--- config.mk ---
export PLATFORM = asap7
export DESIGN_NAME = store_trace_uart
export DESIGN_NICKNAME = d
export VERILOG_FILES = /design/src/rtl/store_trace_uart.sv
export SDC_FILE = /design/constraint.sdc
export NUM_CORES = 1
export LEC_CHECK = 0
export ABC_CLOCK_PERIOD_IN_PS = 410
export BUFFER_PORTS_ARGS = -buffer_cell BUFx2_ASAP7_75t_R
export CORE_MARGIN = 1
export CORE_UTILIZATION = 35
export CORNER = TC
export DETAILED_ROUTE_END_ITERATION = 12
export GPL_TIMING_DRIVEN = 0
export SYNTH_ARGS = -nofsm -noshare
export SYNTH_HDL_FRONTEND = slang
export SYNTH_SLANG_ARGS = --single-unit
--- constraint.sdc ---
# times in ps, capacitances in fF
create_clock -name clk -period 410 [get_ports clk]
set_input_delay 82 -clock clk [delete_from_list [all_inputs] [get_ports clk]]
set_output_delay 82 -clock clk [all_outputs]
set_load 1 [all_outputs]
--- src/rtl/store_trace_uart.sv ---
// Store trace streamer: captures every memory-stage store {addr,data} into a FIFO
// and sends each one out as a 9-byte 8N1 UART record (0xA5 header, addr MSB first, data MSB first).
module store_trace_uart #(
  parameter int CLK_HZ = 50_000_000,
  parameter int BAUD   = 115200,
  parameter int DEPTH  = 16
) (
  input  logic                    clk,
  input  logic                    rst_n,
  input  logic                    MemWriteM,
  input  logic [31:0]             ALUResultM,
  input  logic [31:0]             WriteDataM,
  output logic                    uart_tx,
  output logic                    busy,
  output logic                    overflow,
  output logic [7:0]              drop_cnt,
  output logic [$clog2(DEPTH):0]  level
);

  localparam int DIV = CLK_HZ / BAUD;
  localparam int AW  = $clog2(DEPTH);
  localparam int CW  = $clog2(DIV);
  localparam logic [CW-1:0] BAUD_RELOAD = CW'(DIV - 1);
  localparam logic [AW:0]   PTR_ONE     = (AW + 1)'(1);

  typedef enum logic [2:0] {IDLE, LOAD, START, DATA, STOP} state_t;

  logic [63:0]   r_mem [DEPTH];
  logic [AW:0]   r_wrPtr;
  logic [AW:0]   r_rdPtr;
  state_t        r_state;
  logic          r_txd;
  logic [63:0]   r_rec;
  logic [7:0]    r_byte;
  logic [3:0]    r_byteIdx;
  logic [2:0]    r_bitIdx;
  logic [CW-1:0] r_baudCnt;
  logic          r_overflow;
  logic [7:0]    r_dropCnt;

  logic w_full;
  logic w_pop;
  logic w_push;
  logic w_drop;

  // Full when the wrap bits differ but the slot indices match.
  assign w_full = (r_wrPtr[AW] != r_rdPtr[AW]) && (r_wrPtr[AW-1:0] == r_rdPtr[AW-1:0]);
  assign w_pop  = (r_state == LOAD);
  assign w_push = MemWriteM && (!w_full || w_pop);
  assign w_drop = MemWriteM && w_full && !w_pop;

  assign level    = r_wrPtr - r_rdPtr;
  assign busy     = (r_state != IDLE) || (level != '0);
  assign uart_tx  = r_txd;
  assign overflow = r_overflow;
  assign drop_cnt = r_dropCnt;

  always_ff @(posedge clk) begin
    if (w_push) r_mem[r_wrPtr[AW-1:0]] <= {ALUResultM, WriteDataM};
  end

  always_ff @(posedge clk or negedge rst_n) begin
    if (!rst_n) begin
      r_wrPtr    <= '0;
      r_rdPtr    <= '0;
      r_overflow <= 1'b0;
      r_dropCnt  <= '0;
    end else begin
      if (w_push) r_wrPtr <= r_wrPtr + PTR_ONE;
      if (w_pop)  r_rdPtr <= r_rdPtr + PTR_ONE;
      if (w_drop) begin
        r_overflow <= 1'b1;
        if (r_dropCnt != 8'hFF) r_dropCnt <= r_dropCnt + 8'd1;
      end
    end
  end

  // r_byte shifts right as bits go out; r_rec shifts left as bytes are consumed.
  always_ff @(posedge clk or negedge rst_n) begin
    if (!rst_n) begin
      r_state   <= IDLE;
      r_txd     <= 1'b1;
      r_rec     <= '0;
      r_byte    <= '0;
      r_byteIdx <= '0;
      r_bitIdx  <= '0;
      r_baudCnt <= '0;
    end else begin
      case (r_state)
        IDLE: begin
          r_txd <= 1'b1;
          if (level != '0) r_state <= LOAD;
        end
        LOAD: begin
          r_rec     <= r_mem[r_rdPtr[AW-1:0]];
          r_byte    <= 8'hA5;
          r_byteIdx <= '0;
          r_baudCnt <= BAUD_RELOAD;
          r_txd     <= 1'b0;
          r_state   <= START;
        end
        START: begin
          if (r_baudCnt == '0) begin
            r_baudCnt <= BAUD_RELOAD;
            r_bitIdx  <= '0;
            r_txd     <= r_byte[0];
            r_byte    <= {1'b0, r_byte[7:1]};
            r_state   <= DATA;
          end else begin
            r_baudCnt <= r_baudCnt - CW'(1);
          end
        end
        DATA: begin
          if (r_baudCnt == '0) begin
            r_baudCnt <= BAUD_RELOAD;
            if (r_bitIdx == 3'd7) begin
              r_txd   <= 1'b1;
              r_state <= STOP;
            end else begin
              r_bitIdx <= r_bitIdx + 3'd1;
              r_txd    <= r_byte[0];
              r_byte   <= {1'b0, r_byte[7:1]};
            end
          end else begin
            r_baudCnt <= r_baudCnt - CW'(1);
          end
        end
        STOP: begin
          if (r_baudCnt == '0) begin
            if (r_byteIdx < 4'd8) begin
              r_byteIdx <= r_byteIdx + 4'd1;
              r_byte    <= r_rec[63:56];
              r_rec     <= {r_rec[55:0], 8'h00};
              r_baudCnt <= BAUD_RELOAD;
              r_txd     <= 1'b0;
              r_state   <= START;
            end else begin
              r_state <= IDLE;
            end
          end else begin
            r_baudCnt <= r_baudCnt - CW'(1);
          end
        end
        default: r_state <= IDLE;
      endcase
    end
  end

endmodule

=== Yosys cells after proc, flatten, opt, wreduce, memory -nomap -nowiden ===
Memory sizes are Yosys's and may differ from the RTL's.
Index checks and enable logic that the tools add are counted.

* Register bits: 111
* Bits in writable memories: 1,024
* Bits of input ports: 67
* Output and inout bits: 16
* Word-level logic and storage cells: 96
* Memories kept: 1

* Add/sub/neg operators: 7
* $lt $le $gt $ge: 1
* Eq/ne operators: 16
* Muxes and demuxes: 35
* Reductions and logical operators: 25

{| class="wikitable"
|+ Memories
! memory !! depth !! bits a word !! rd ports !! clocked after memory_dff !! wr ports !! line !! source
|-
| r_mem || 16 || 64 || 1 || 0 || 1 || 28 || <nowiki>logic [63:0] r_mem [DEPTH];</nowiki>
|}

{| class="wikitable"
|+ Operators with widths
! operator !! number
|-
| 64-bit 2-to-1 mux || 2
|-
| 64-bit case mux with 2 select lines || 1
|-
| 8-bit 2-to-1 mux || 5
|-
| 8-bit case mux with 4 select lines || 1
|-
| 9-bit 2-to-1 mux || 3
|-
| 9-bit case mux with 3 select lines || 1
|-
| 3-bit 2-to-1 mux || 8
|-
| 3-bit case mux with 5 select lines || 1
|-
| 2-bit inequality test (second input constant) || 7
|-
| 5-bit by 1-bit adder with 5-bit output (second input constant) || 2
|-
| 5-bit AND reduction || 2
|-
| 5-bit nonzero test || 2
|-
| 9-bit zero test || 1
|-
| 9-bit by 1-bit subtractor with 9-bit output (second input constant) || 1
|-
| 8-bit by 1-bit adder with 8-bit output (second input constant) || 1
|-
| 4-bit 2-to-1 mux || 2
|-
| 8-bit inequality test (second input constant) || 1
|-
| 4-bit case mux with 2 select lines || 1
|-
| 1-bit 2-to-1 mux || 7
|-
| 3-bit by 2-bit == test with 1-bit output (second input constant) || 2
|-
| 3-bit == test (second input constant) || 2
|-
| 3-bit case mux with 2 select lines || 1
|-
| 6-bit AND reduction || 1
|-
| 3-bit nonzero test || 2
|-
| 20 further kinds || 27
|}

=== Longest topological paths before layout ===
Gate-level depths: netlist of the first run.

* Depth after elaboration: 7
* Depth in mapped cells: 12
* Mapped depth without buffers: 8

=== Worst setup path before layout of the first run ===
Ideal clock, no wire load.

* Kind: register -> output
* Start: register r_rdPtr[0]
* End: output busy
* Arrival: 372.3 ps
* Data required time: 328.0 ps
* Slack: -44.3 ps
* Stages on the path, launching flop included: 11
* Path buffers: 4
* Cells stage by stage: DFFASRHQNx1 > INVx1 > BUFx2 > BUFx2 > BUFx2 > AND2x2 > FAx1 > XNOR2x2 > OR5x1 > AO221x1 > BUFx2

* Longest elaborated chain between the ends: 3

{| class="wikitable"
|+ RTL lines
! what !! line !! source
|-
| start, declared || 30 || <nowiki>logic [AW:0] r_rdPtr;</nowiki>
|-
| start signal, assigned || 70 || <nowiki>if (w_pop) r_rdPtr <= r_rdPtr + PTR_ONE;</nowiki>
|-
| 5-bit subtractor || 52 || <nowiki>assign level = r_wrPtr - r_rdPtr;</nowiki>
|-
| named net level[2] || 17 || <nowiki>output logic [$clog2(DEPTH):0] level</nowiki>
|-
| 5-bit nonzero test || 53 || <nowiki>assign busy = (r_state != IDLE) || (level != '0);</nowiki>
|-
| 1-bit logical OR || 53 ||
|-
| end, declared || 14 || <nowiki>output logic busy,</nowiki>
|}

The timed path passes the listed nets, and every way through them passes these cells.

=== Final worst setup path of the first run ===
* Start: register r_rdPtr[0]
* End: output busy

* Longest elaborated chain between the ends: 3

{| class="wikitable"
|+ RTL lines
! what !! line
|-
| 5-bit subtractor || 52
|-
| 5-bit nonzero test || 53
|-
| 1-bit logical OR || 53
|}

No other way between the ends.

==> key figures, run 1 <==
Outcome
  • Outcome: complete, but fails checks
  • Failing checks: setup timing

Clocking
  • TritonCTS clock tree: done
  • Total CTS buffers: 66
  • Clock Path Buffers: 3
  • Clock Sink Count: 1,135
  • Clock latency on the worst-skew pair: 97 ps
  • CTS root buf: BUFx16f
  • Worst-path clk slew: 20 ps
  • H-tree Lvls: 3

Placement
  • DP Wirelength: 18,500 um
  • Port Buf Inserts: 82
  • Setup WS pre-CTS: -86.5 ps
  • RD Place Congestion: 0.622
  • Area after DPL: 797 um^2

Synth
  • Synthesis Warnings: 1
  • Most used DFF post-synth: DFFHQNx1
  • Post-synthesis xor/xnor area fraction: 0.00481
  • Ranking of synthesized cells by area: DFFHQNx1, AO21x1, NOR2x1
  • Most common cell in the netlist: AO21x1
  • Post-synth top cells: AO21x1, NOR2x1, DFFHQNx1
  • Netlist cell types: 42
  • Post-Synthesis Cells: 6,060
  • Post-synthesis compound-gate area fraction: 0.249
  • Register bit total from synthesis: 1,135
  • Largest family of logic cells by synthesized area: compound AO/OA/AOI/OAI gates
  • Syn Area/Cell: 0.128 um^2
  • Adder-cell share of the synthesized area: 0.000264
  • Synthesized cell area: 773 um^2
  • Sequential-to-total area share from yosys stat: 0.441
  • Simple-gate portion of the synthesized area: 0.219
  • Post-synth top area share: 0.386
  • Async set or reset register ratio after synthesis: 0.0978
  • Dominant cell type by area after synthesis: DFFHQNx1

Worst setup path
  • Reg2Reg Setup Slack: -28 ps
  • Largest stage delay, worst path: 65 ps
  • Arr. time, crit path: 416 ps
  • Critical path data required time: 328 ps
  • Crit-path max FO: 5
  • CP max-delay cell: DFFASRHQNx1
  • Reg2reg end: r_mem[0][52]$_DFFE_PP_
  • Startpoint types: register
  • Crit end category: output pin
  • Critical path class: register to output pin
  • FF-to-FF path depth: 14
  • Crit path cell chain: INVx2 -> BUFx12f -> AND2x4 -> FAx1 -> XNOR2x2 -> OR5x1 -> AO221x1 -> BUFx6f
  • Reg2Reg Launch Point: r_wrPtr[1]$_DFFE_PN0P_

Drt
  • Detailed Route Iter0 Violations: 1,615
  • Post-DRT Antenna Nets: 0
  • Vias: 60,494
  • Vias per cell: 8.70
  • Routed WL per cell: 3.99 um
  • Overall routed net length: 27,800 um
  • # DRC: 0
  • Pre-antenna DRT Iters: 4

Worst hold path
  • Worst Hold Class: input pin to async pin

Power
  • Worst VDD drop: 5.48 mV
  • Clock power share: 0.198
  • Switching Power: 4.66 mW
  • Combinational share of power: 0.330
  • Cell Pwr Density: 18,000 mW/mm^2
  • Int Pwr: 11.2 mW
  • Seq pwr share: 0.472
  • Sw Ratio: 0.294
  • Leakage power: 856 nW

Global routing
  • First-pass GRT wire length: 35,400 um
  • GRT Residual Overflow: 0
  • Vias in the first global route: 49,025
  • Largest net degree at the start of global routing: 51
  • GRT Overall Usage: 0.127

Timing
  • Fin Hold WS: 15.2 ps
  • Setup violators final: 669
  • Hold Vio Cnt, Final: 0
  • RSZ-0062 raised after global routing: true
  • FMAX: 2010 MHz
  • Least-Margin Pin Slew: 169 ps
  • Clock Skew: 11.6 ps
  • Post-route setup slack: -88.3 ps
  • Final min period: 498 ps
  • Final number of max-transition violations: 0
  • Worst rel slew slack: 0.472
  • Period utilization: 1.22

Floorplanning
  • Initial core utilization: 0.353
  • Die area: 0.00240 mm^2
  • Die Y: 49.0 um
  • Core area: 0.00219 mm^2
  • Chip width: 49.0 um
  • Row cnt: 173
  • Top Ports: 83

Layout
  • # fillers: 10,214
  • Finished Cell Area: 880 um^2
  • Diode count: 0
  • Layout Utilization: 0.401
  • Multi-input gate area: 371 um^2
  • Storage cell area: 341 um^2
  • Share of cells above drive strength 1: 0.265
  • Final nets: 6,539
  • Syn-to-layout area delta: 13.9%

Flow run
  • Max Cap Violations: 0
## registers in the layout, summed over array words and instances, names as in the netlist
register,cells
drop_cnt,8
overflow,1
r_baudCnt,9
r_bitIdx,3
r_byte,8
r_byteIdx,4
r_mem,1024
r_rdPtr,5
r_rec,64
r_state,3
r_wrPtr,5
uart_tx,1
## metrics by stage
stage | instances | total power, mW | setup TNS (ps)
CTS | 6825 | 15.3 | -321
global placement | 6685 | 12.2 | -1227
finish | 6952 | 15.8 | -6710
detailed placement | 6687 | 12.3 | -1294
floorplan | 6170 | 11.7 | -8.47
global route | 6952 | 16.2 | -9895
## layout make-up
type                            count  area share
Clock buffer                      102      0.0395
Timing Repair Buffer              241      0.0355
Tap cell                          433      0.0143
Buffer                            538      0.0702
Sequential cell                  1135       0.387
Clock inverter                     14     0.00142
Tie cell                          111     0.00552
Multi-Input combinational cell   3892       0.422
Inverter                          486      0.0244
## worst max path at each step
stage	start	to	slack [ps]	depth (start not counted)
after global routing	r_rdPtr[0]$_DFFE_PN0P_	busy	-95	8
after floorplan	r_rdPtr[0]$_DFFE_PN0P_	busy	-8	10
after global placement	r_rdPtr[1]$_DFFE_PN0P_	busy	-88	11
after CTS	r_rdPtr[1]$_DFFE_PN0P_	busy	-132	11
after detailed placement	r_rdPtr[1]$_DFFE_PN0P_	busy	-86	11
final	r_rdPtr[0]$_DFFE_PN0P_	busy	-88	8
## layout by cell type (no fill, tap or decap), types with 65 or more instances in the layout
master          n
OA21x2         92
OA211x2       489
BUFx12f       116
OAI21x1        87
NOR2x2         88
BUFx4f         89
DFFASRHQNx1   111
INVx1         482
AND2x2         98
AO21x1       1186
DFFHQNx1     1024
BUFx6f        114
AND3x1         86
BUFx2         347
BUFx24         65
BUFx3         121
OR3x1         205
NOR2x1        954
NAND2x1       456
TIEHIx1       111
## power by group through the flow
stage | clock network [mW] | registers, mW | logic [mW]
6_report | 3.14 | 7.48 | 5.22
5_1_grt | 3.22 | 7.56 | 5.42
4_1_cts | 3.13 | 7.42 | 4.79
3_5_place_dp | 0 | 7.53 | 4.74
3_3_place_gp | 0 | 7.52 | 4.70
2_1_floorplan | 0 | 7.41 | 4.24
## worst max-delay path, delay by kind of cell (launching register included)
family	cells	cell delay, ps
flops	1	65
fa+ha+maj	1	34
buf+inv	3	67
simple gates	2	60
xor+xnor	1	45
compound gates	1	41
## repair_timing
action | CTS | global route
hold buffers | 17 | 0
gates resized for setup | 140 | 604
cloned | 0 | 58
hold endpoints to repair | 81 | 0
setup buffers | 8 | 75
pin swaps | 6 | 14
endpoints found under the setup margin | 106 | 428
## cells by family (layout without fill, tap and decap cells)
logic type,after synthesis,in the layout
compound gates,1941,1941
flops,1135,1135
simple gates,1927,1927
xor+xnor,23,23
fa+ha+maj,1,1
other cells,1,111
buf+inv,1032,1381
## layer usage
layer	vias to the layer above	global-route usage	routed length, um
M1	20737	-	-
M4	443	0.0464	3840
M3	5015	0.258	13300
M6	6	0	15
M5	16	0.0279	832
M2	34277	0.289	9740
M7	-	0	15
No activity file was read; power rests on OpenSTA's default activity.
==> run 2: changes to the inputs <==
Settings changed: CTS_BUF_LIST from default to BUFx2_ASAP7_75t_R, CTS_CLUSTER_SIZE from default to 24.
==> run 2 against run 1 <==
- the flow still finishes with violations (setup timing)
- worst setup slack got worse by 69 ps
- count of clock-buffer cells in the layout increased by 211
- register-to-register slack got worse by 16 ps
- core utilization increased by 0.77 points
- largest cell class unchanged
==> key figures, run 2 (synthesis gave the netlist of run 1 again) <==
Worst setup path
  • Reg2Reg Setup Slack: -44 ps (-16 ps)
  • Crit end category: output pin
  • Critical path class: register to output pin
  • Largest stage delay, worst path: 67 ps (+2 ps)
  • Critical path data required time: 328 ps (about the same)
  • Crit-path max FO: 4 (-1)
  • Reg2reg end: r_mem[13][20]$_DFFE_PP_
  • FF-to-FF path depth: 13 (-1)
  • Startpoint types: register
  • CP max-delay cell: DFFASRHQNx1
  • Reg2Reg Launch Point: r_rdPtr[1]$_DFFE_PN0P_
  • Crit path cell chain: INVx2 -> BUFx12f -> AND2x4 -> FAx1 -> XNOR2x2 -> OR5x1 -> AO221x1 -> BUFx6f
  • Arr. time, crit path: 485 ps (+69 ps)

Placement
  • Placed Instances: 6,687 (unchanged)
  • DP Wirelength: 18,500 um (unchanged)
  • Port Buf Inserts: 82 (unchanged)
  • RD Place Congestion: 0.622 (unchanged)
  • Setup WS pre-CTS: -86.5 ps (unchanged)
  • Area after DPL: 797 um^2 (unchanged)

Clocking
  • Clock Sink Count: 1,135 (unchanged)
  • Clock Path Buffers: 3 (unchanged)
  • Worst-path clk slew: 30 ps (+10 ps)
  • Clock latency on the worst-skew pair: 171 ps (+74 ps)
  • TritonCTS clock tree: done
  • Total CTS buffers: 202 (+210%)
  • H-tree Lvls: 4 (+1)
  • CTS root buf: BUFx2

Drt
  • WL M2: 9690 um (-0.53%)
  • M3 routed WL: 13,500 um (+1.4%)
  • Overall routed net length: 28,200 um (+1.7%)
  • # DRC: 0 (unchanged)
  • Vias: 63,510 (+5.0%)
  • Vias per cell: 8.47 (-2.7%)
  • Post-DRT Antenna Nets: 0 (unchanged)
  • M4 WL: 4160 um (+8.4%)
  • Pre-antenna DRT Iters: 7 (+3)
  • Routed WL per cell: 3.77 um (-5.7%)
  • Detailed Route Iter0 Violations: 1,512 (-6.4%)

Timing
  • Fin Hold WS: 18.7 ps (+3.46 ps)
  • Final min period: 567 ps (+69.2 ps)
  • Worst rel slew slack: 0.559 (+0.0875)
  • Post-route setup slack: -157 ps (-69.2 ps)
  • Hold Vio Cnt, Final: 0 (unchanged)
  • RSZ-0062 raised after global routing: true
  • Setup violators final: 973 (+45%)
  • Final number of max-transition violations: 0 (unchanged)
  • Period utilization: 1.38 (+0.169)
  • FMAX: 1760 MHz (-12%)
  • Least-Margin Pin Slew: 141 ps (-28.0 ps)
  • Fin Setup TNS: -16,242 ps (-9532 ps)
  • Clock Skew: 19.8 ps (+8.20 ps)

Layout
  • Share of cells above drive strength 1: 0.326 (+0.0609)
  • Max reg flops: 1,024 (unchanged)
  • Diode count: 0 (unchanged)
  • Syn-to-layout area delta: 16.1%
  • Most frequent cells in the layout: AO21x1, DFFHQNx1, BUFx2, NOR2x1, OA211x2
  • # fillers: 10,700 (+4.8%)
  • Layout Utilization: 0.409 (+0.00766)
  • Fin cells: 7,499 (+7.9%)
  • Storage cell area: 341 um^2 (unchanged)
  • Finished Cell Area: 897 um^2 (+1.9%)
  • Final nets: 6,996 (+7.0%)
  • Commonest non-fill, non-tap cell in the layout: AO21x1
  • Multi-input gate area: 373 um^2 (+0.46%)

Power
  • Leakage power: 855 nW (-0.19%)
  • Cell Pwr Density: 16,500 mW/mm^2 (-8.3%)
  • Power consumption: 14.8 mW (-6.5%)
  • Worst VDD drop: 3.97 mV (-28%)

Global routing
  • Largest net degree at the start of global routing: 51 (unchanged)
  • GRT Residual Overflow: 0 (unchanged)
  • Vias in the first global route: 51,703 (+5.5%)
  • GRT Overall Usage: 0.130 (+0.00243)
  • First-pass GRT wire length: 36,200 um (+2.2%)

Worst hold path
  • Worst Hold Class: input pin to async pin

Floorplanning
  • Core area: 0.00219 mm^2 (unchanged)
  • Row cnt: 173 (unchanged)
  • Top Ports: 83 (unchanged)
  • Chip width: 49.0 um (unchanged)
  • Initial core utilization: 0.353 (unchanged)
  • Die Y: 49.0 um (unchanged)
  • Die area: 0.00240 mm^2 (unchanged)

Outcome
  • Outcome: complete, but fails checks
  • Failing checks: setup timing

Flow run
  • Max Cap Violations: 0 (unchanged)
-- run 2: cell types whose count changed in the layout (fill, tap and decap cells not counted), moves of 4 or more --
cell / change
BUFx2: +616
BUFx24: -64
BUFx6f: -25
BUFx4f: -24
NOR2x1: -22
NOR2x2: +22
BUFx4: +20
BUFx12f: +17
INVx2: +16
BUFx3: +11
BUFx10: -8
BUFx16f: -8
INVx3: -4
-- run 2: what timing repair did --
action                                   CTS  global route
setup buffers                              9            72
resized for setup                        164           643
endpoints found under the setup margin   201           739
pin swaps                                  6            22
cloned                                     4            62
endpoints found under the hold margin   1093            94
hold buffers                             306            24
-- run 2: power by group --
group          total (mW)  internal, mW  switching (mW)
sequential           7.46          6.16            1.30
combinational        5.28          3.13            2.15
clock                2.06         0.781            1.28
-- run 2: worst max-delay path by stage --
stage                                       from  endpoint  slack (ps)  cells past startpoint
after floorplan           r_rdPtr[0]$_DFFE_PN0P_      busy          -8                     10
after global placement    r_rdPtr[1]$_DFFE_PN0P_      busy         -88                     11
after detailed placement  r_rdPtr[1]$_DFFE_PN0P_      busy         -86                     11
after CTS                 r_rdPtr[1]$_DFFE_PN0P_      busy        -205                     11
after global routing      r_rdPtr[0]$_DFFE_PN0P_      busy        -188                      8
final                     r_rdPtr[0]$_DFFE_PN0P_      busy        -157                      8
-- run 2: critical path, delay by kind of cell, from the launching register on --
kind / cells / cell delay (ps)
AO/OA/AOI/OAI: 1 / 41
adder cells (fa/ha/maj): 1 / 34
AND/OR/NAND/NOR: 2 / 60
buffers and inverters: 3 / 66
flip-flops: 1 / 67
XOR/XNOR: 1 / 45
-- run 2: metal layers --
metal,global-route usage,vias up,share of wire
M3,0.261,5513,0.48
M6,0.00126,4,0.0010
M1,-,21741,-
M7,0,-,0.00032
M4,0.0512,675,0.15
M2,0.292,35549,0.34
M5,0.0293,28,0.030
-- run 2: final cells by class --
cell class	count	area share
Buffer	540	0.0734
Timing Repair Buffer	560	0.0586
Tap cell	433	0.0141
Tie cell	111	0.00541
Inverter	486	0.0238
Clock buffer	313	0.0254
Multi-Input combinational cell	3892	0.416
Clock inverter	29	0.00341
Sequential cell	1135	0.380
==> run 3: changes to the inputs <==
Settings changed: BUFFER_PORTS_ARGS -buffer_cell BUFx2_ASAP7_75t_R to -buffer_cell BUFx3_ASAP7_75t_R, SLEW_MARGIN from default to 20.
==> run 3 against run 2 <==
- the run still ends with setup timing unresolved
- worst hold slack gained 1.5 ps
- sequential power is essentially flat
- clock power is essentially flat
- sequential cell count is the same
- count of clock-buffer cells in the layout grew 8
- sequential share of layout area grew 0.22 points
- worst setup slack lost 27 ps
- critical endpoint unchanged
==> key figures, run 3 (synthesis gave the netlist of run 1 again) <==
Drt
  • Vias: 63,022 (-0.77%)
  • # DRC: 0 (unchanged)
  • Routed WL per cell: 3.76 um (-0.23%)
  • Overall routed net length: 28,200 um (about the same)
  • Post-DRT Antenna Nets: 0 (unchanged)
  • Detailed Route Iter0 Violations: 1,513 (+0.066%)
  • Pre-antenna DRT Iters: 4 (-3)
  • Vias per cell: 8.38 (-1.0%)

Timing
  • Least-Margin Pin Slew: 147 ps (+5.52 ps)
  • Clock Skew: 20.8 ps (+0.966 ps)
  • Final number of max-transition violations: 0 (unchanged)
  • Setup violators final: 667 (-31%)
  • Hold Vio Cnt, Final: 0 (unchanged)
  • Fin Hold WS: 20.1 ps (+1.47 ps)
  • Final min period: 594 ps (+27.0 ps)
  • FMAX: 1680 MHz (-4.5%)
  • RSZ-0062 raised after global routing: true
  • Fin Setup TNS: -6624 ps (+9618 ps)
  • Post-route setup slack: -184 ps (-27.0 ps)
  • Period utilization: 1.45 (+0.0658)
  • Worst rel slew slack: 0.542 (-0.0173)

Layout
  • Final nets: 7,009 (+0.19%)
  • Diode count: 0 (unchanged)
  • Max reg flops: 1,024 (unchanged)
  • Syn-to-layout area delta: 15.4%
  • Most frequent cells in the layout: AO21x1, DFFHQNx1, NOR2x1, BUFx2, OA211x2
  • Finished Cell Area: 892 um^2 (-0.57%)
  • Share of cells above drive strength 1: 0.322 (-0.00318)
  • Commonest non-fill, non-tap cell in the layout: AO21x1

Power
  • Leakage power: 837 nW (-2.0%)
  • Cell Pwr Density: 16,600 mW/mm^2 (+0.46%)
  • Worst VDD drop: 4.56 mV (+15%)

Clocking
  • H-tree Lvls: 4 (unchanged)
  • CTS root buf: BUFx2
  • Worst-path clk slew: 35 ps (+5 ps)
  • Clock latency on the worst-skew pair: 173 ps (+2 ps)
  • Clock Path Buffers: 3 (unchanged)
  • Clock Sink Count: 1,135 (unchanged)
  • Total CTS buffers: 200 (-0.99%)
  • TritonCTS clock tree: done

Outcome
  • Outcome: complete, but fails checks
  • Failing checks: setup timing

Worst setup path
  • Crit-path max FO: 3 (-1)
  • Critical path data required time: 328 ps (about the same)
  • Arr. time, crit path: 512 ps (+27 ps)
  • Crit end category: output pin
  • Startpoint types: register
  • Critical path class: register to output pin
  • Reg2Reg Setup Slack: -26 ps (+18 ps)

Floorplanning
  • Chip width: 49.0 um (unchanged)
  • Die area: 0.00240 mm^2 (unchanged)
  • Row cnt: 173 (unchanged)
  • Core area: 0.00219 mm^2 (unchanged)
  • Die Y: 49.0 um (unchanged)
  • Top Ports: 83 (unchanged)
  • Initial core utilization: 0.353 (unchanged)

Global routing
  • GRT Residual Overflow: 0 (unchanged)
  • Largest net degree at the start of global routing: 44 (-14%)
  • Vias in the first global route: 51,386 (-0.61%)
  • GRT Overall Usage: 0.130 (+0.000416)
  • First-pass GRT wire length: 36,300 um (+0.25%)

Flow run
  • Max Cap Violations: 0 (unchanged)

Placement
  • DP Wirelength: 18,500 um (about the same)
  • Port Buf Inserts: 82 (unchanged)
  • RD Place Congestion: 0.626 (+0.58%)
  • Setup WS pre-CTS: -86.1 ps (+0.405 ps)
  • Area after DPL: 799 um^2 (+0.16%)

Worst hold path
  • Worst Hold Class: input pin to register
-- run 3: cell types whose count changed in the layout (fill, tap and decap cells not counted), moves of 4 or more --
cell | before | now
BUFx4 | 28 | 18
BUFx3 | 132 | 208
NOR2x1 | 932 | 965
NOR2x2 | 110 | 77
BUFx12f | 133 | 111
BUFx2 | 963 | 950
BUFx6f | 89 | 85
-- run 3: what timing repair did --
action | CTS | global route
endpoints found under the hold margin | 1098 | 212
resized for setup | 140 | 498
cloned | 1 | 55
hold buffers | 307 | 46
endpoints found under the setup margin | 169 | 335
setup buffers | 10 | 76
pin swaps | 5 | 15
-- run 3: final cells by class --
cell class / count / area, um^2
Clock inverter: 26 / 2.35
Tap cell: 433 / 12.6
Fill cell: 10939 / 1300
Buffer: 537 / 60.3
Tie cell: 111 / 4.86
Inverter: 486 / 21.4
Timing Repair Buffer: 578 / 55.2
Clock buffer: 321 / 23.4
Multi-Input combinational cell: 3892 / 371
Sequential cell: 1135 / 341
-- run 3: stage by stage --
step	std cells	power [mW]	utilization
CTS	7350	14.3	0.388
detailed placement	6687	12.3	0.364
finish	7519	14.8	0.407
global route	7519	15.2	0.407
global placement	6685	12.2	0.364
floorplan	6170	11.7	-
-- run 3: layer usage --
layer / wire length (um) / vias up / GRT usage
M3: 13500 / 5286 / 0.264
M2: 9780 / 35280 / 0.296
M7: 17 / - / 0
M6: 30 / 4 / 0
M1: - / 21774 / -
M4: 4130 / 658 / 0.0493
M5: 818 / 20 / 0.0272
-- run 3: worst paths after layout --
kind | startpoint | to | cells past startpoint
hold / removal | ALUResultM[15] | r_mem[14][47]$_DFFE_PP_ | 7
setup / recovery | r_rdPtr[0]$_DFFE_PN0P_ | busy | 9
setup reg to reg | r_wrPtr[1]$_DFFE_PN0P_ | r_mem[11][26]$_DFFE_PP_ | 13
min in group asynchronous | rst_n | drop_cnt[3]$_DFFE_PN0P_ | 7
max in group asynchronous | rst_n | r_rec[19]$_DFFE_PN0P_ | 9
hold reg to reg | r_byte[0]$_DFFE_PN0P_ | r_byte[0]$_DFFE_PN0P_ | 1
-- run 3: worst max-delay path: stages, from the launching register on --
cell and delay (ps):
DFFASRHQNx1 66, INVx2 21, BUFx12f 23, BUFx12f 18
AND2x4 19, FAx1 36, XNOR2x2 46, OR5x1 42
AO221x1 43, BUFx6f 23
-- run 3: power by group --
part	total (mW)	internal, mW	switching [mW]
combinational	5.27	3.12	2.15
sequential	7.44	6.16	1.28
clock	2.07	0.793	1.28
total	14.8	10.1	4.71
